**config.mk**
```make
export PLATFORM = ihp-sg13g2
export DESIGN_NAME = dport_in
export DESIGN_NICKNAME = d
export VERILOG_FILES = /design/src/rtl/dport_pkg.sv /design/src/rtl/sync_fifo.sv /design/src/rtl/dport_in.sv
export SDC_FILE = /design/constraint.sdc
export NUM_CORES = 1
export LEC_CHECK = 0
export BUFFER_PORTS_ARGS = -buffer_cell sg13g2_buf_4
export CORE_UTILIZATION = 25
export CTS_CLUSTER_SIZE = 7
export DETAILED_ROUTE_END_ITERATION = 10
export PLACE_DENSITY = 0.42
export SETUP_SLACK_MARGIN = 0.1
export SLEW_MARGIN = 20
export SYNTH_ARGS = -nofsm -noshare
export SYNTH_HDL_FRONTEND = slang
export SYNTH_SLANG_ARGS = --single-unit
```
**constraint.sdc**
```tcl
create_clock -name clk -period 1.85 [get_ports clk]
set_input_delay 0.185 -clock clk [delete_from_list [all_inputs] [get_ports clk]]
set_output_delay 0.185 -clock clk [all_outputs]
set_load 0.02 [all_outputs]
```
**src/rtl/dport_pkg.sv**
```systemverilog
// Shared definitions for the debug port: register offsets, bit positions and default window base.
package dport_pkg;

    localparam int unsigned DPORT_DW = 8;

    typedef enum logic [1:0] {
        DPORT_STATUS = 2'd0,
        DPORT_DATA   = 2'd1,
        DPORT_CTRL   = 2'd2,
        DPORT_COUNT  = 2'd3
    } dport_reg_e;

    localparam int unsigned STATUS_NONEMPTY = 0;
    localparam int unsigned STATUS_FULL     = 1;

    localparam int unsigned CTRL_POP   = 0;
    localparam int unsigned CTRL_FLUSH = 1;

    localparam logic [15:0] DPORT_BASE_ADDR = 16'h4000;

endpackage

```
**src/rtl/sync_fifo.sv**
```systemverilog
// Single-clock FIFO with show-ahead head, occupancy count and a flush that keeps a same-cycle push.
module sync_fifo #(
    parameter int unsigned WIDTH      = 8,
    parameter int unsigned DEPTH_LOG2 = 4
) (
    input  logic                  clk,
    input  logic                  rst_n,
    input  logic                  push,
    input  logic                  pop,
    input  logic                  flush,
    input  logic [WIDTH-1:0]      din,
    output logic [WIDTH-1:0]      head,
    output logic [DEPTH_LOG2:0]   count,
    output logic                  full,
    output logic                  empty
);

    localparam int unsigned DEPTH = 1 << DEPTH_LOG2;
    localparam int unsigned AW    = DEPTH_LOG2;
    localparam int unsigned CW    = DEPTH_LOG2 + 1;

    logic [WIDTH-1:0] mem [DEPTH];
    logic [AW-1:0]    wptr;
    logic [AW-1:0]    rptr;
    logic [AW-1:0]    wr_idx;
    logic             push_en;
    logic             pop_en;

    assign full    = (count == CW'(DEPTH));
    assign empty   = (count == '0);
    assign push_en = push & ~full;
    assign pop_en  = pop & ~empty & ~flush;
    // A push alongside a flush lands in slot 0 so it becomes the new head.
    assign wr_idx  = flush ? '0 : wptr;
    assign head    = mem[rptr];

    always_ff @(posedge clk) begin
        if (push_en) begin
            mem[wr_idx] <= din;
        end
    end

    always_ff @(posedge clk or negedge rst_n) begin
        if (!rst_n) begin
            wptr  <= '0;
            rptr  <= '0;
            count <= '0;
        end else if (flush) begin
            rptr  <= '0;
            wptr  <= push_en ? AW'(1) : '0;
            count <= push_en ? CW'(1) : '0;
        end else begin
            if (push_en) begin
                wptr <= wptr + AW'(1);
            end
            if (pop_en) begin
                rptr <= rptr + AW'(1);
            end
            case ({push_en, pop_en})
                2'b10:   count <= count + CW'(1);
                2'b01:   count <= count - CW'(1);
                default: count <= count;
            endcase
        end
    end

endmodule

```
**src/rtl/dport_in.sv**
```systemverilog
// Memory-mapped input debug port: host bytes queue in a FIFO, the core reads status/data and pops via CTRL.
module dport_in
    import dport_pkg::*;
#(
    parameter int unsigned DEPTH_LOG2 = 4,
    parameter logic [15:0] BASE_ADDR  = DPORT_BASE_ADDR
) (
    input  logic                clk,
    input  logic                rst,
    input  logic [15:0]         addr,
    input  logic                we,
    input  logic [DPORT_DW-1:0] data_in,
    output logic [DPORT_DW-1:0] data_out,
    output logic                cs,
    input  logic [DPORT_DW-1:0] in_data,
    input  logic                in_valid,
    output logic                in_ready,
    output logic                nonempty
);

    logic [DPORT_DW-1:0] head;
    logic [DEPTH_LOG2:0] count;
    logic                full;
    logic                empty;
    logic                ctrl_wr;
    logic                pop;
    logic                flush;
    dport_reg_e          reg_off;
    logic [DPORT_DW-1:0] rd_data_c;
    wire                 unused_ctrl_bits = ^data_in[DPORT_DW-1:2];

    assign cs       = (addr[15:2] == BASE_ADDR[15:2]);
    assign reg_off  = dport_reg_e'(addr[1:0]);
    assign ctrl_wr  = cs & we & (reg_off == DPORT_CTRL);
    assign pop      = ctrl_wr & data_in[CTRL_POP];
    assign flush    = ctrl_wr & data_in[CTRL_FLUSH];
    assign in_ready = ~full;
    assign nonempty = ~empty;

    sync_fifo #(
        .WIDTH      (DPORT_DW),
        .DEPTH_LOG2 (DEPTH_LOG2)
    ) u_fifo (
        .clk   (clk),
        .rst_n (rst),
        .push  (in_valid),
        .pop   (pop),
        .flush (flush),
        .din   (in_data),
        .head  (head),
        .count (count),
        .full  (full),
        .empty (empty)
    );

    // Register read mux; reads never alter FIFO state.
    always_comb begin
        rd_data_c = '0;
        case (reg_off)
            DPORT_STATUS: begin
                rd_data_c[STATUS_NONEMPTY] = ~empty;
                rd_data_c[STATUS_FULL]     = full;
            end
            DPORT_DATA:  rd_data_c = empty ? '0 : head;
            DPORT_COUNT: rd_data_c = DPORT_DW'(count);
            default:     rd_data_c = '0;
        endcase
    end

    always_ff @(posedge clk or negedge rst) begin
        if (!rst) begin
            data_out <= '0;
        end else begin
            data_out <= (cs & ~we) ? rd_data_c : '0;
        end
    end

endmodule

```
**ihp-sg13g2_excerpts/config.mk**
```make
# Some lines of ihp-sg13g2/config.mk
# A value set with ?= is a default, which the design's own settings replace.
export DONT_USE_CELLS += \
sg13g2_lgcp_1 \
sg13g2_sighold \
sg13g2_slgcp_1 \
sg13g2_dfrbp_2
export MIN_ROUTING_LAYER    ?= Metal2
export MAX_ROUTING_LAYER    ?= Metal5
```
**ihp-sg13g2_excerpts/tech.lef**
```lef
# Some lines of ihp-sg13g2/lef/sg13g2_tech.lef
LAYER Metal1
  TYPE ROUTING ;
  DIRECTION HORIZONTAL ;
  PITCH 0.42 ;
  WIDTH 0.16 ;
END Metal1
LAYER Metal2
  TYPE ROUTING ;
  DIRECTION VERTICAL ;
  PITCH 0.48 ;
  WIDTH 0.20 ;
END Metal2
LAYER Metal3
  TYPE ROUTING ;
  DIRECTION HORIZONTAL ;
  PITCH 0.42 ;
  WIDTH 0.20 ;
END Metal3
LAYER Metal4
  TYPE ROUTING ;
  DIRECTION VERTICAL ;
  PITCH 0.48 ;
  WIDTH 0.20 ;
END Metal4
LAYER Metal5
  TYPE ROUTING ;
  DIRECTION HORIZONTAL ;
  PITCH 0.42 ;
  WIDTH 0.20 ;
END Metal5
# Some lines of ihp-sg13g2/lef/sg13g2_stdcell.lef
SITE CoreSite
  CLASS CORE ;
  SIZE 0.48 BY 3.78 ;
END CoreSite
```
**ihp-sg13g2_excerpts/setRC.tcl**
```tcl
# Some lines of ihp-sg13g2/setRC.tcl
# Resistance in kohm and capacitance in pF, per um of wire. Final timing uses extracted values instead.
set_layer_rc -layer Metal2 -resistance 2.53519E-03 -capacitance 1.69121E-04
set_layer_rc -layer Metal3 -resistance 1.54329E-03 -capacitance 1.82832E-04
set_layer_rc -layer Metal4 -resistance 6.31424E-04 -capacitance 1.66454E-04
set_layer_rc -layer Metal5 -resistance 6.84051E-04 -capacitance 8.57431E-05
set_wire_rc -signal -resistance 2.07259E-03 -capacitance 1.73072E-04
set_wire_rc -clock -resistance 2.48603E-03 -capacitance 1.44812E-04
```
**ihp-sg13g2_excerpts/cells.lib**
```liberty
/* An excerpt, not the whole library; the values are those that the flow read. It holds, for a
   selection of cell families, the type with the most instances after synthesis of the first run.
   Some cells of the worst setup path after synthesis of the first run are included. Some of that
   path's arcs have their delay table, with only the index points near the path's slews and loads.
   The other tables are samples, cut to their first index points. Everything else is left out. */
/* ihp-sg13g2/lib/sg13g2_stdcell_typ_1p20V_25C.lib */
library (sg13g2_stdcell_typ_1p20V_25C) {
  delay_model : table_lookup;
  capacitive_load_unit (1,pf);
  leakage_power_unit : "1pW";
  time_unit : "1ns";
  voltage_unit : "1V";
  nom_temperature : 25;
  nom_voltage : 1.2;
  operating_conditions (sg13g2_stdcell_typ_1p20V_25C) {
    process : 1;
    temperature : 25;
    voltage : 1.2;
  }
  power_lut_template (POWER_7x7ds1) {
    variable_1 : input_transition_time;
    variable_2 : total_output_net_capacitance;
  }
  lu_table_template (TIMING_DELAY_7x7ds1) {
    variable_1 : input_net_transition;
    variable_2 : total_output_net_capacitance;
  }
  power_lut_template (passive_POWER_7x1ds1) {
    variable_1 : input_transition_time;
  }
  cell (sg13g2_buf_1) {
    area : 7.2576;
    cell_leakage_power : 110.317;
    pin (X) {
      direction : "output";
      function : "A";
    }
    pin (A) {
      direction : "input";
      capacitance : 0.00226339;
      rise_capacitance : 0.00229273;
      fall_capacitance : 0.00223405;
    }
  }
  cell (sg13g2_dfrbpq_1) {
    area : 48.9888;
    cell_leakage_power : 510.516;
    pin (Q) {
      direction : "output";
      function : "IQ";
    }
    pin (CLK) {
      direction : "input";
      capacitance : 0.00276968;
      rise_capacitance : 0.00296935;
      fall_capacitance : 0.00253673;
      internal_power () {
        rise_power (passive_POWER_7x1ds1) {
          index_1 ("0.0186, 0.0966");
          values ( \
            "0.0110468, 0.0106605" \
          );
        }
      }
    }
    pin (D) {
      direction : "input";
      capacitance : 0.00141962;
      rise_capacitance : 0.00140953;
      fall_capacitance : 0.00142972;
    }
    pin (RESET_B) {
      direction : "input";
      capacitance : 0.00508666;
      rise_capacitance : 0.00509659;
      fall_capacitance : 0.00507838;
    }
    ff (IQ,IQN) {
      clear : "RESET_B'";
      clocked_on : "CLK";
      next_state : "D";
    }
  }
  cell (sg13g2_mux2_1) {
    area : 18.144;
    cell_leakage_power : 246.339;
    pin (X) {
      direction : "output";
      function : "(!S*A0)+(S*A1)";
      internal_power () {
        related_pin : "S";
        rise_power (POWER_7x7ds1) {
          index_1 ("0.0186, 0.0966, 0.174");
          index_2 ("0.001, 0.0234, 0.039");
          values ( \
            "0.00907677, 0.00945737, 0.00948487", \
            "0.00898543, 0.00934673, 0.00940513", \
            "0.00895423, 0.00924473, 0.00930633" \
          );
        }
      }
    }
    pin (A0) {
      direction : "input";
      capacitance : 0.00278055;
      rise_capacitance : 0.00282301;
      fall_capacitance : 0.00273808;
    }
    pin (A1) {
      direction : "input";
      capacitance : 0.00288461;
      rise_capacitance : 0.0029269;
      fall_capacitance : 0.00284232;
    }
    pin (S) {
      direction : "input";
      capacitance : 0.00505031;
      rise_capacitance : 0.00509659;
      fall_capacitance : 0.00500403;
    }
  }
  cell (sg13g2_nand2_2) {
    area : 10.8864;
    pin (Y) {
      direction : "output";
      function : "!(A*B)";
      timing () {
        related_pin : "B";
        timing_sense : negative_unate;
        timing_type : combinational;
        cell_fall (TIMING_DELAY_7x7ds1) {
          index_1 ("0.0966, 0.174");
          index_2 ("0.001, 0.0468");
          values ( \
            "0.0573555, 0.170153", \
            "0.0707263, 0.201703" \
          );
        }
      }
    }
    pin (A) {
      direction : "input";
      capacitance : 0.00559162;
      rise_capacitance : 0.00568422;
      fall_capacitance : 0.00549903;
    }
    pin (B) {
      direction : "input";
      capacitance : 0.00571313;
      rise_capacitance : 0.00595231;
      fall_capacitance : 0.00547395;
    }
  }
  cell (sg13g2_nor2_1) {
    area : 7.2576;
    cell_leakage_power : 82.9235;
    pin (Y) {
      direction : "output";
      function : "!(A+B)";
    }
    pin (A) {
      direction : "input";
      capacitance : 0.00304068;
      rise_capacitance : 0.00301218;
      fall_capacitance : 0.00306918;
    }
    pin (B) {
      direction : "input";
      capacitance : 0.00291906;
      rise_capacitance : 0.00299277;
      fall_capacitance : 0.00284534;
    }
  }
  cell (sg13g2_nor2b_1) {
    area : 9.072;
    pin (Y) {
      direction : "output";
      function : "!(A+!B_N)";
      timing () {
        related_pin : "B_N";
        timing_sense : positive_unate;
        timing_type : combinational;
        cell_rise (TIMING_DELAY_7x7ds1) {
          index_1 ("0.0186, 0.0966, 0.174, 0.3294, 0.6408");
          index_2 ("0.001, 0.0234");
          values ( \
            "0.0718906, 0.203199", \
            "0.105429, 0.236985", \
            "0.126989, 0.258726", \
            "0.15766, 0.290193", \
            "0.199678, 0.335331" \
          );
        }
      }
    }
    pin (A) {
      direction : "input";
      capacitance : 0.00292348;
      rise_capacitance : 0.00299738;
      fall_capacitance : 0.00284958;
    }
    pin (B_N) {
      direction : "input";
      capacitance : 0.00226593;
      rise_capacitance : 0.00229613;
      fall_capacitance : 0.00223574;
    }
  }
  cell (sg13g2_nor3_1) {
    area : 9.072;
    pin (Y) {
      direction : "output";
      function : "!(A+B+C)";
      timing () {
        related_pin : "A";
        timing_sense : negative_unate;
        timing_type : combinational;
        cell_rise (TIMING_DELAY_7x7ds1) {
          index_1 ("0.0186, 0.0966");
          index_2 ("0.001, 0.0234");
          values ( \
            "0.0767666, 0.275602", \
            "0.10234, 0.302984" \
          );
        }
      }
    }
    pin (A) {
      direction : "input";
      capacitance : 0.00301098;
      rise_capacitance : 0.00297013;
      fall_capacitance : 0.00305182;
    }
    pin (B) {
      direction : "input";
      capacitance : 0.00302226;
      rise_capacitance : 0.00301265;
      fall_capacitance : 0.00303188;
    }
    pin (C) {
      direction : "input";
      capacitance : 0.00289876;
      rise_capacitance : 0.00297618;
      fall_capacitance : 0.00282134;
    }
  }
  cell (sg13g2_nor3_2) {
    area : 16.3296;
    pin (Y) {
      direction : "output";
      function : "!(A+B+C)";
      timing () {
        related_pin : "A";
        timing_sense : negative_unate;
        timing_type : combinational;
        cell_rise (TIMING_DELAY_7x7ds1) {
          index_1 ("0.0186, 0.0966, 0.174");
          index_2 ("0.001, 0.0468");
          values ( \
            "0.0698204, 0.274513", \
            "0.0948904, 0.301871", \
            "0.109775, 0.323608" \
          );
        }
      }
    }
    pin (A) {
      direction : "input";
      capacitance : 0.00575969;
      rise_capacitance : 0.00569391;
      fall_capacitance : 0.00582547;
    }
    pin (B) {
      direction : "input";
      capacitance : 0.0057518;
      rise_capacitance : 0.00575015;
      fall_capacitance : 0.00575344;
    }
    pin (C) {
      direction : "input";
      capacitance : 0.00557185;
      rise_capacitance : 0.00574315;
      fall_capacitance : 0.00540054;
    }
  }
  cell (sg13g2_or4_1) {
    area : 14.5152;
    pin (X) {
      direction : "output";
      function : "(A+B+C+D)";
      timing () {
        related_pin : "A";
        timing_sense : positive_unate;
        timing_type : combinational;
        cell_fall (TIMING_DELAY_7x7ds1) {
          index_1 ("0.0186, 0.0966, 0.174");
          index_2 ("0.001, 0.0234");
          values ( \
            "0.186325, 0.273292", \
            "0.21251, 0.299456", \
            "0.231399, 0.318971" \
          );
        }
      }
    }
    pin (A) {
      direction : "input";
      capacitance : 0.00258785;
      rise_capacitance : 0.00260102;
      fall_capacitance : 0.00257468;
    }
    pin (B) {
      direction : "input";
      capacitance : 0.00249715;
      rise_capacitance : 0.00253225;
      fall_capacitance : 0.00246206;
    }
    pin (C) {
      direction : "input";
      capacitance : 0.00246439;
      rise_capacitance : 0.00251537;
      fall_capacitance : 0.00241342;
    }
    pin (D) {
      direction : "input";
      capacitance : 0.00238229;
      rise_capacitance : 0.00248657;
      fall_capacitance : 0.00227801;
    }
  }
}
```
Word-level counts from Yosys, hierarchy flattened

Memories as Yosys holds them, arrays and structs flattened.
Cells that the tools add are included.

$add $sub $neg: 4
Bitwise logic cells: 12
Equality and inequality tests: 7
Reductions and logical operators: 5
Muxes and demuxes: 15

Operator list:

| cell                                                               | number |
|---|---|
| 4-bit two-way mux                                                  | 5 |
| 8-bit two-way mux                                                  | 2 |
| 14-bit by 13-bit == test with 1-bit output, second input constant  | 1 |
| 6-bit case mux with 2 select lines                                 | 1 |
| 5-bit case mux with 2 select lines                                 | 1 |
| 4-bit by 1-bit adder with 4-bit output, second input constant      | 2 |
| 1-bit AND                                                          | 8 |
| 2-bit == test, second input constant                               | 3 |
| 2-bit case mux with 3 select lines                                 | 1 |
| 5-bit by 1-bit adder with 5-bit output, second input constant      | 1 |
| 5-bit == test, second input constant                               | 1 |
| 5-bit zero test                                                    | 1 |
| 5-bit two-way mux                                                  | 1 |
| 5-bit by 1-bit subtractor with 5-bit output, second input constant | 1 |
| 2-bit by 1-bit == test with 1-bit output, second input constant    | 2 |
| 1-bit two-way mux                                                  | 4 |
| 1-bit inverter                                                     | 4 |
| 2-bit nonzero test                                                 | 2 |
| 3-bit nonzero test                                                 | 1 |
| 2-bit zero test                                                    | 1 |

Memory bits (writable): 128
Word-level logic and storage cells: 48
Memories: 1
Flip-flop bits (word level): 21

Memory list:

| name       | words | width | rd ports | clocked after Yosys merged registers in | write ports | line            | text |
|---|---|---|---|---|---|---|---|
| u_fifo.mem | 16    | 8     | 1        | 0                                       | 1           | sync_fifo.sv:22 | `logic [WIDTH-1:0] mem [DEPTH];` |

Logic depth before layout (Yosys ltp)

Gate-level depths: netlist of the first run.

Depth after elaboration: 9
Gate-level depth with buffers: 9
Mapped depth without buffers: 6

Cells and area by module

A second synthesis of the first run with hierarchy kept.

Cells, all modules: 546
Area total of the unflattened synthesis: 13475.4 um^2

By module, submodules not included:

| module    | cells each | instances | area an instance (um^2) |
|---|---|---|---|
| sync_fifo | 494        | 1         | 12677.2 |
| dport_in  | 52         | 1         | 798.2 |

Least setup slack after synthesis of the first run

No wires, ideal clock.

Kind: input to register
From: input port addr[15]
To: register data_out[5]
Required time: 1.720 ns
Slack: 0.562 ns
Arrival time: 1.158 ns
Path buffers: 0
Stages: 6
Library setup time: 0.130 ns
Path through: or4_1 -> nor3_2 -> nor2b_1 -> nor2b_1 -> nand2_2 -> nor3_1

Word-level cells in the longest chain between the ends: 3

RTL lines:

| item                                       | line           | text |
|---|---|---|
| start, declared                            | dport_in.sv:10 | `input logic [15:0] addr,` |
| 14-bit by 13-bit == test with 1-bit output | dport_in.sv:32 | `assign cs = (addr[15:2] == BASE_ADDR[15:2]);` |
| via cs                                     | dport_in.sv:14 | `output logic cs,` |
| 1-bit AND                                  | dport_in.sv:74 | `data_out <= (cs & ~we) ? rd_data_c : '0;` |
| 8-bit two-way mux                          | dport_in.sv:74 |  |
| end signal, assigned                       | dport_in.sv:74 |  |
| end, declared                              | dport_in.sv:13 | `output logic [DPORT_DW-1:0] data_out,` |

The timed path passes the listed nets, and every way through them passes these cells.
A chain may end at the register's enable or synchronous reset.

Worst setup path after layout of the first run

From: register u_fifo.count[2]
To: memory u_fifo.mem[14][4]

Word-level cells in the longest chain between the ends: 5

RTL lines:

| item                                    | line            | text |
|---|---|---|
| start, declared                         | sync_fifo.sv:13 | `output logic [DEPTH_LOG2:0] count,` |
| start signal, assigned                  | sync_fifo.sv:51 | `count <= push_en ? CW'(1) : '0;` |
| start signal, assigned                  | sync_fifo.sv:60 | `2'b10: count <= count + CW'(1);` |
| start signal, assigned                  | sync_fifo.sv:61 | `2'b01: count <= count - CW'(1);` |
| 5-bit == test                           | sync_fifo.sv:29 | `assign full = (count == CW'(DEPTH));` |
| 1-bit inverter                          | sync_fifo.sv:31 | `assign push_en = push & ~full;` |
| 1-bit AND                               | sync_fifo.sv:31 |  |
| 1-bit two-way mux                       | sync_fifo.sv:38 | `if (push_en) begin` |
| 1-bit two-way mux (not written as such) | sync_fifo.sv:39 | `mem[wr_idx] <= din;` |
| end, declared                           | sync_fifo.sv:22 |  |

Every way passes these cells.

Cells and area after synthesis of the first run, for the excerpt's cell types

Instances and area:

| library cell                  | number | area (um^2) |
|---|---|---|
| dfrbpq_1                      | 149    | 7299.3 |
| mux2_1                        | 134    | 2431.3 |
| buf_1                         | 29     | 210.5 |
| nor2_1                        | 24     | 174.2 |
| nor2b_1                       | 11     | 99.8 |
| nor3_1                        | 5      | 45.4 |
| or4_1                         | 3      | 43.5 |
| nor3_2                        | 2      | 32.7 |
| nand2_2                       | 2      | 21.8 |
| types not in the excerpt (25) | 173    | 2792.1 |
| all cells                     | 532    | 13150.5 |

Cell delays on the worst setup path before layout of the first run

No wires, ideal clock.

Kind: input to register
Input arrival: 0.1850 ns

Arcs:

| library cell | pins     | edges        | input slew (ns) | load (pF) | arc delay (ns) |
|---|---|---|---|---|---|
| or4_1        | A to X   | fall to fall | 0.0000          | 0.0088    | 0.2106 |
| nor3_2       | A to Y   | fall to rise | 0.0607          | 0.0105    | 0.1261 |
| nor2b_1      | B_N to Y | rise to rise | 0.1065          | 0.0223    | 0.2333 |
| nor2b_1      | B_N to Y | rise to rise | 0.2004          | 0.0122    | 0.1980 |
| nand2_2      | B to Y   | rise to fall | 0.1188          | 0.0184    | 0.1059 |
| nor3_1       | A to Y   | fall to rise | 0.0748          | 0.0014    | 0.0989 |

Arrival time: 1.1576 ns
Required time: 1.7196 ns
Slack: 0.5620 ns

==> impl_results.md, run 1 <==
* IO buf count at 40
* Number of DRC markers in iteration 0 at roughly 140
* Slew margin rel. at 0.880
* Via Count at around 4.5k
* Synthesis warning total at 1
* Top-count cell post-synth: dfrbpq_1
* Cell Count, Final, Fillers Out at approximately 780
* Final GP Congestion at approximately 0.44
* Drt wl/cell at between 30 and 40 um
* Post-CTS setup buffers at 0
* Period minus WS final at about 1.6 ns
* Crit Path Category: flip-flop to flip-flop
* Post-Route Skew at approximately 0.0038 ns
* LEAKAGE at ~2300 nW
* Status: complete, but fails checks
* # nets final at slightly above 800
* Post-synth top area share at 0.555
* RSZ-0062 raised after global routing: false
* Fin crit share at 0.841
* Clock Tree Buf Depth at 3
* Synth cell count leaders: dfrbpq_1 (149), mux2_1 (134), mux4_1 (34), buf_1 (29), nor2_1 (24)
* Vias/cell at a little under 6
* Mean Syn Cell Area at 24.7 sq um
* Clk slew on worst S/H paths at around 0.030 ns
* Largest net degree at the start of global routing at 17
* CTS Buf Count at 49
* Clock root buffer: buf_8
* Peak Freq at between 600 and 700 MHz
* Synth area leader: dfrbpq_1
* Die Y at 264 um
* Full die area at 69900 sq um
* CP endpoint kind: flip-flop
* Worst VDD drop at around 6.6 mV
* Tap Count at 0
* Starting Density at 0.253
* CP Launch Type: flip-flop
* Ant diodes at 0
* Fin. max-slew vios at 0
* Final Hold Fails at 0
* Number of cells in the design after placement at 713
* Crit path arrival time at 1.80 ns
* Std cell rows at 60
* # DRC at 0
* Total global routing overflow at 0
* Max Cap Violations at 0
* Synth cell types at 34
* TritonCTS clock tree: done
* Clock latency on the worst-skew pair at 0.37 ns
* Final setup viols at 0
* Max-fanout violation count at 1
* Slew @ Worst Pin at 0.302 ns
* Share of layout cells above drive strength 1 at 0.154
* Most used flip-flop cell after synthesis: dfrbpq_1
* Largest cells by area after synthesis: dfrbpq_1 (56%), mux2_1 (18%), mux4_1 (9.9%)
* Min-Delay Path Class: primary input to flip-flop
* Max Fanout on Critical Path at 8
* Violated checks: fanout limit
* FF+latch count, synth at about 150
* H-tree Lvls at 5
* Crit path required time at ~2.1 ns
* Setup TNS at 0 ns
* Vias in the first global route at about 5.1k
* Final core occ at 0.314
* Num ports at 47
* First-pass GRT wire length at ~40000 um
* Initial antenna violation count at 0
* Final ANT Viol Nets at 0
* Area Growth Syn to Fin at 23.9%
* Core footprint at 51900 sq um
* Mapped Area at 13200 sq um
* Sequential share of the synthesized area at 0.555
* Synthesized instance count at between 500 and 600
* CTS resizes at 0
* DIE WIDTH at 264 um
* Cts hold-fix bufs at 5
* WL final at approximately 26000 um
* Detailed Place HPWL at ~19000 um
* Clk sink count at around 150
* P per Cell Area at ~780 nW/um^2
* Pre-antenna DRT Iters at 4
* Total GRT Usage at 0.0509
flip-flops by register name (all words and copies together), names as in the netlist:
signal / cells
u_fifo.mem: 128
u_fifo.wptr: 4
u_fifo.rptr: 4
data_out: 8
u_fifo.count: 5
layer usage:
layer,global-route usage,part of all wire,wire (um),vias up
Metal5,0,0,0,-
Metal2,0.112,0.49,12900,2081
Metal3,0.0930,0.50,13200,29
Metal1,-,-,-,2412
Metal4,0.000123,0.0054,142,0
final cells by class:
| type | instances | area [sq um] |
|---|---|---|
| Multi-Input combinational cell | 317 | 5160 |
| Timing Repair Buffer | 115 | 1290 |
| Tie cell | 128 | 929 |
| Inverter | 9 | 49.0 |
| Sequential cell | 149 | 7300 |
| Fill cell | 3332 | 35600 |
| Clock buffer | 49 | 1500 |
| Clock inverter | 11 | 59.9 |
power by group:
part           internal [mW]  total, mW  switching, mW
clock network           2.58       3.70           1.12
registers               6.33       6.85          0.518
logic                   1.30       2.08          0.781
total                   10.2       12.6           2.42
critical path, stage by stage (launching register included):
cell      delay (ns)
dfrbpq_1        0.27
nor4_2          0.11
a21oi_2         0.16
nand4_1         0.25
nor2_1          0.19
buf_1           0.24
mux2_1          0.21
worst paths after layout:
path,end,cells past startpoint,slack (ns),startpoint
min reg2reg,u_fifo.mem[1][0],1,0.31,u_fifo.mem[1][0]
max reg2reg,u_fifo.mem[14][4],6,0.29,u_fifo.count[2]
max,u_fifo.mem[14][4],6,0.29,u_fifo.count[2]
max in group asynchronous,u_fifo.rptr[1],4,0.99,rst
min,u_fifo.mem[6][7],2,0.03,in_data[7]
min in group asynchronous,data_out[3],2,0.39,rst
stage by stage:
| stage | cell area [sq um] | hold WS [ns] | worst slack, ns | power (mW) |
|---|---|---|---|---|
| 2_1_floorplan | 14100 | 0.282 | 0.562 | 8.43 |
| 3_3_place_gp | 14600 | 0.308 | 0.221 | 8.91 |
| 3_5_place_dp | 14600 | 0.309 | 0.205 | 8.98 |
| 4_1_cts | 16300 | 0.00173 | 0.263 | 12.7 |
| 5_1_grt | 16300 | 0.00119 | 0.183 | 13.2 |
| 6_report | 16300 | 0.0308 | 0.295 | 12.6 |
placed cells by master (no fill, tap or decap), types with 7 or more instances in the layout:
cell type	netlist	final
dfrbpq_1	149	149
a21oi_1	13	13
buf_16	0	16
nand2b_1	8	8
nor2b_1	11	11
mux2_1	134	134
buf_2	9	15
o21ai_1	7	7
buf_1	29	46
nand2_1	16	16
tiehi	1	128
buf_4	9	46
inv_1	9	20
buf_8	9	36
nand3_1	22	22
mux4_1	34	34
nor2_1	24	24
kinds of logic after synthesis:
kind of cell / Yosys count / synth area share
buffers and inverters: 65 / 0.0520
XOR/XNOR: 9 / 0.00993
AO/OA/AOI/OAI: 31 / 0.0239
multiplexers: 168 / 0.283
AND/OR/NAND/NOR: 109 / 0.0752
other: 1 / 0.000552
flip-flops: 149 / 0.555
Power figures use the tool's default switching activity.
==> run 2, diff against run 1 <==
Clock period 1.85 ns to 1.5 ns, I/O delays scaled along.
==> run 2 against run 1 <==
Net effect:
- the run still ends with fanout limit unresolved
- total power grew 25%
- register-to-register slack worse by 0.15 ns
- critical path depth is 3 higher
- sequential share of layout area decreased by 1.4 points
- non-clock buffer count grew 24
- combinational power grew 32%
- sequential cell count unchanged
- die area did not move
- final area is 3.3% higher
- sequential power up 23%
- via count is 1.7% higher
- clock power grew 24%
- critical path type unchanged
- critical endpoint is now u_fifo.mem[15][7]
- largest power group unchanged
==> impl_results.md, run 2 (synthesized netlist as in run 1, its figures left out) <==
* Status: complete, but fails checks
* Violated checks: fanout limit
* # nets final at just over 800
* CTS Buf Count at ~50
* Crit path depth at 9
* R2R cell count at 9
* LEAKAGE at around 2300 nW
* Starting Density at 0.253
* Final Hold Fails at 0
* Crit Path Category: flip-flop to flip-flop
* Clock root buffer: buf_8
* Worst VDD drop at 28.8 mV
* Clk pwr share at 0.292
* Switching part of the total at 0.193
* Register Area at approximately 7300 sq um
* Slowest cell on the critical path: nor4_2
* First-pass GRT wire length at 39700 um
* TritonCTS clock tree: done
* Vias in the first global route at a little over 5k
* Max-fanout violation count at 1
* Setup TNS at 0 ns
* Crit path arrival time at 1.60 ns
* Ant diodes at 0
* Largest register FFs at approximately 130
* Total GRT Usage at 0.0518
* Period minus WS final at 1.35 ns
* Share of layout cells above drive strength 1 at 0.176
* Crit-path cells: nor4_2, a21oi_2, buf_2, nand3_1, nor2_2, nand3_1, buf_4, buf_4, mux2_1
* Via Count at about 4.6k
* Min Hold Slack at 0.0495 ns
* Final core occ at 0.324
* Tap Count at 0
* Clk slew on worst S/H paths at about 0.030 ns
* CP endpoint kind: flip-flop
* Final GP Congestion at ~0.44
* # DRC at 0
* Full die area at 69900 sq um
* Largest net degree at the start of global routing at 17
* WL final at roughly 27000 um
* Clock Tree Buf Depth at 3
* RSZ-0062 raised after global routing: true
* Int Pwr at ~13 mW
* Final ANT Viol Nets at 0
* Area Growth Syn to Fin at 27.9%
* Num ports at 47
* Slew @ Worst Pin at between 0.3 and 0.4 ns
* Crit path required time at approximately 1.8 ns
* Peak Freq at 739 MHz
* Drt wl/cell at between 30 and 40 um
* Fin crit share at 0.902
* Final setup viols at 0
* Min-Delay Path Class: primary input to flip-flop
* Fin. max-slew vios at 0
* Largest regs: u_fifo.mem: 128 flops, data_out: 8 flops, u_fifo.count: 5 flops
* Crit path buffers/inverters at 3
* Initial antenna violation count at 0
* Slew margin rel. at 0.875
* Number of DRC markers in iteration 0 at ~180
* Crit-path leading delay family: simple AND/OR/NAND/NOR gates
* Leading cell type in the layout, fill and taps excluded: dfrbpq_1
* Max Fanout on Critical Path at 4
* Clock latency on the worst-skew pair at 0.37 ns
* Hold depth at 3
* Detailed Place HPWL at 19500 um
* Pre-antenna DRT Iters at 4
* DIE WIDTH at roughly 260 um
* Die Y at between 200 and 300 um
* FILL cells at between 3k and 4k
* H-tree Lvls at 5
* Core footprint at between 50000 and 60000 sq um
* Commonest non-fill, non-tap cells in the layout: dfrbpq_1 (148), mux2_1 (134), tiehi (128)
* CP Launch Type: flip-flop
* Total global routing overflow at 0
* Clk sink count at between 100 and 150
* Multi-input logic area at 5170 sq um
* Post-Route Skew at 0.00590 ns
* Share of power burned in registers at 0.534
* Std cell rows at 60
* Combinational Power Share at 0.174
* Vias/cell at 5.73
* P per Cell Area at 937 nW/um^2
* Max Cap Violations at 0
* Biggest register: u_fifo.mem
* P_sw at approximately 3 mW
* IO buf count at 40
* Slowest stage delay, CP at 0.21 ns
run 2: cell count changes in the layout (fill, tap and decap cells not counted):
cell           previous run  this run
buf_2                    15        11
buf_4                    46        53
buf_8                    36        51
dfrbpq_1                149       148
dfrbpq_2                  0         1
dlygate4sd3_1             5        11
nand2_1                  16        15
nand2_2                   2         3
nor4_1                    3         2
nor4_2                    1         2
run 2: worst paths after layout:
check	slack, ns	end	start
min reg2reg	0.31	u_fifo.mem[5][5]	u_fifo.mem[5][5]
max	0.15	u_fifo.mem[15][7]	u_fifo.count[3]
max in group asynchronous	0.84	u_fifo.rptr[0]	rst
max reg2reg	0.15	u_fifo.mem[15][7]	u_fifo.count[3]
min	0.05	data_out[1]	addr[0]
min in group asynchronous	0.36	data_out[6]	rst
run 2: metrics by stage:
stage / std cells / instance area, sq um / total power [mW] / setup WS [ns]
6_report: 802 / 16800 / 15.8 / 0.147
3_3_place_gp: 727 / 15000 / 11.1 / -0.0289
3_5_place_dp: 727 / 15000 / 11.2 / -0.0296
4_1_cts: 799 / 16800 / 15.9 / 0.0956
2_1_floorplan: 659 / 14100 / 10.4 / 0.221
5_1_grt: 802 / 16800 / 16.4 / 0.0517
run 2: power groups by stage:
stage | clock, mW | sequential (mW) | combinational, mW
final | 4.60 | 8.42 | 2.75
after global routing | 4.85 | 8.56 | 3.02
after CTS | 4.67 | 8.43 | 2.78
after detailed placement | 0 | 8.47 | 2.72
after global placement | 0 | 8.41 | 2.69
after floorplan | 0 | 8.22 | 2.18
run 2: repair_timing:
item	in CTS	in global routing
hold buffers	11	0
hold endpoints to repair	37	0
setup buffers	1	3
endpoints found under the setup margin	12	61
gates resized for setup	2	8
pin swaps	4	9
run 2: tightest hold or removal path: stages:
cell	delay [ns]
buf_4	0.08
and2_1	0.09
a21oi_1	0.06
run 2: area by class of cell:
cell class,instances,share of cell area
inverter,9,0.00291
multi-input combinational,317,0.308
tie,128,0.0552
sequential,149,0.434
timing repair buffer,139,0.107
clock inverter,11,0.00356
clock buffer,49,0.0894
run 2: metal layers:
layer,vias to the layer above,global-route usage,share of wire,wire (um)
Metal2,2109,0.118,0.51,13700
Metal1,2470,-,-,-
Metal5,-,0,0,0
Metal3,20,0.0913,0.48,13000
Metal4,0,0,0.0083,224
==> run 3, diff against run 2 <==
Settings changed: ABC_CLOCK_PERIOD_IN_PS set to 1500, CORE_MARGIN set to 20.
==> run 3 against run 2 <==
Net effect:
- cell count is 1.5% higher
- count of clock-buffer cells in the layout unchanged
- combinational power rose by 4%
- largest cell class unchanged
- clock skew decreased by 0.0024 ns
- the run still ends with fanout limit unresolved
- non-clock buffer count up 12
- utilization increased by 0.93 points
==> impl_results.md, run 3 (synthesized netlist as in run 1, its figures left out) <==
* Ant diodes at 0
* Clk sink count at about 150
* Largest net degree at the start of global routing at 17
* Initial antenna violation count at 0
* Core footprint at around 51000 sq um
* Crit path required time at about 1.8 ns
* Full die area at 72600 sq um
* Dpl ws at -0.0408 ns
* Final GP Congestion at between 0.5 and 0.6
* Tap Count at 0
* Clock Tree Buf Depth at 3
* Worst Setup EP: u_fifo.mem[5][5]
* Violated checks: fanout limit
* Non-Filler Cell Area, Final at between 15000 and 20000 sq um
* Power Total at approximately 16 mW
* Slew margin rel. at 0.898
* Max Cap Violations at 0
* Commonest non-fill, non-tap cells in the layout: dfrbpq_1 (144), mux2_1 (134), tiehi (128)
* Final ANT Viol Nets at 0
* Crit path arrival time at 1.63 ns
* LEAKAGE at 2250 nW
* TritonCTS clock tree: done
* Critical Path Start: u_fifo.count[1]
* P per Cell Area at between 900 and 1000 nW/um^2
* Leading cell type in the layout, fill and taps excluded: dfrbpq_1
* Cell Count, Final, Fillers Out at approximately 810
* Pre-antenna DRT Iters at 4
* Vias/cell at just under 6
* Slowest cell on the critical path: nor2_1
* Total global routing overflow at 0
* Number of DRC markers in iteration 0 at about 170
* Num ports at between 40 and 50
* Die Y at between 200 and 300 um
* Max-fanout violation count at 1
* Worst VDD drop at between 15 and 20 mV
* Area Growth Syn to Fin at 29.4%
* CP endpoint kind: flip-flop
* CP Launch Type: flip-flop
* Vias in the first global route at approximately 5.4k
* R2R cell count at 8
* Period minus WS final at around 1.4 ns
* Number of cells in the design after placement at 729
* Drt wl/cell at about 33 um
* Crit path setup slack, layout at approximately 0.12 ns
* Crit-path leading delay family: simple AND/OR/NAND/NOR gates
* Crit Reg-Reg Startpoint: u_fifo.count[1]
* H-tree Lvls at 5
* Largest regs: u_fifo.mem: 128 flops, data_out: 8 flops, u_fifo.count: 5 flops
* Biggest register: u_fifo.mem
* Crit path depth at 8
* IO buf count at 40
* Starting Density at 0.258
* Total GRT Usage at 0.0504
* Status: complete, but fails checks
* CTS Buf Count at 49
* Crit path buffers/inverters at 3
* Crit Path Category: flip-flop to flip-flop
* # nets final at between 800 and 900
* Peak Freq at around 720 MHz
* Fin crit share at 0.922
* Max Fanout on Critical Path at 4
* Via Count at between 4k and 5k
* Std cell rows at 59
* Final setup viols at 0
* Slew @ Worst Pin at 0.257 ns
* RR Endpoint: u_fifo.mem[5][5]
* Fin. max-slew vios at 0
* Largest register FFs at around 130
* DIE WIDTH at 269 um
* Post-Route Skew at 0.00352 ns
* Final Hold Fails at 0
* Detailed Place HPWL at between 15000 and 20000 um
* Slowest stage delay, CP at 0.21 ns
* RSZ-0062 raised after global routing: true
* Clock latency on the worst-skew pair at about 0.37 ns
* Share of layout cells above drive strength 1 at 0.198
* Clk slew on worst S/H paths at around 0.030 ns
* Min Hold Slack at ~0.040 ns
* WL final at 27200 um
* Clock root buffer: buf_8
* Most frequent CP cell: buf_2
* First-pass GRT wire length at between 40000 and 50000 um
* Placed cell area at 15100 sq um
* Min-Delay Path Class: primary input to flip-flop
* Worst R2R Setup Slack at around 0.12 ns
* Crit-path cells: nor4_2, buf_2, a21oi_2, buf_1, nand4_1, nor2_1, buf_2, mux2_1
* # DRC at 0
## run 3: cell count changes in the layout (fill, tap and decap cells not counted), sizes merged
| cell | previous run | this run |
|---|---|---|
| dlygate4sd3 | 11 | 9 |
| buf | 177 | 191 |
## run 3: metrics by stage
stage | utilization | setup TNS, ns
after floorplan | - | 0
after detailed placement | 0.296 | -0.662
final | 0.333 | 0
after global placement | 0.296 | -0.397
after global routing | 0.333 | 0
after CTS | 0.329 | 0
## run 3: routing by layer
metal	wire [um]	share of wire	up-vias	global-route usage
Metal1	-	-	2496	-
Metal4	130	0.0048	0	0
Metal5	0	0	-	0
Metal3	13800	0.51	16	0.0928
Metal2	13200	0.49	2246	0.110
## run 3: worst reg2reg max path: stages, from the launching register on
cell	delay, ns
dfrbpq_2	0.19
nor4_2	0.04
buf_2	0.09
a21oi_2	0.11
buf_1	0.10
nand4_1	0.18
nor2_1	0.21
buf_2	0.17
mux2_1	0.18
## run 3: report_power, final
group          switching [mW]  total [mW]  internal [mW]
combinational            1.08        2.85           1.77
sequential              0.611        8.43           7.82
clock                    1.39        4.57           3.18
## run 3: cell type report
type,count,area (sq um)
Clock buffer,49,1500
Clock inverter,11,59.9
Fill cell,3261,34000
Inverter,9,49.0
Multi-Input combinational cell,317,5210
Sequential cell,149,7310
Tie cell,128,929
Timing Repair Buffer,151,1960
## run 3: how the worst min path moves through the flow
| stage | startpoint | endpoint | slack [ns] | cells after the start |
|---|---|---|---|---|
| after floorplan | rst | data_out[0] | 0.25 | 0 |
| after global placement | u_fifo.mem[9][6] | u_fifo.mem[9][6] | 0.31 | 1 |
| after detailed placement | u_fifo.mem[0][5] | u_fifo.mem[0][5] | 0.31 | 1 |
| after CTS | addr[0] | data_out[1] | 0.02 | 3 |
| after global routing | addr[0] | data_out[1] | 0.02 | 3 |
| final | addr[0] | data_out[1] | 0.04 | 3 |
## run 3: timing repair
| action | in CTS | in global routing |
|---|---|---|
| hold endpoints to repair | 31 | 0 |
| hold buffers | 9 | 0 |
| setup buffers | 1 | 15 |
| pin swaps | 1 | 9 |
| gates resized for setup | 3 | 23 |
| endpoints found under the setup margin | 9 | 108 |
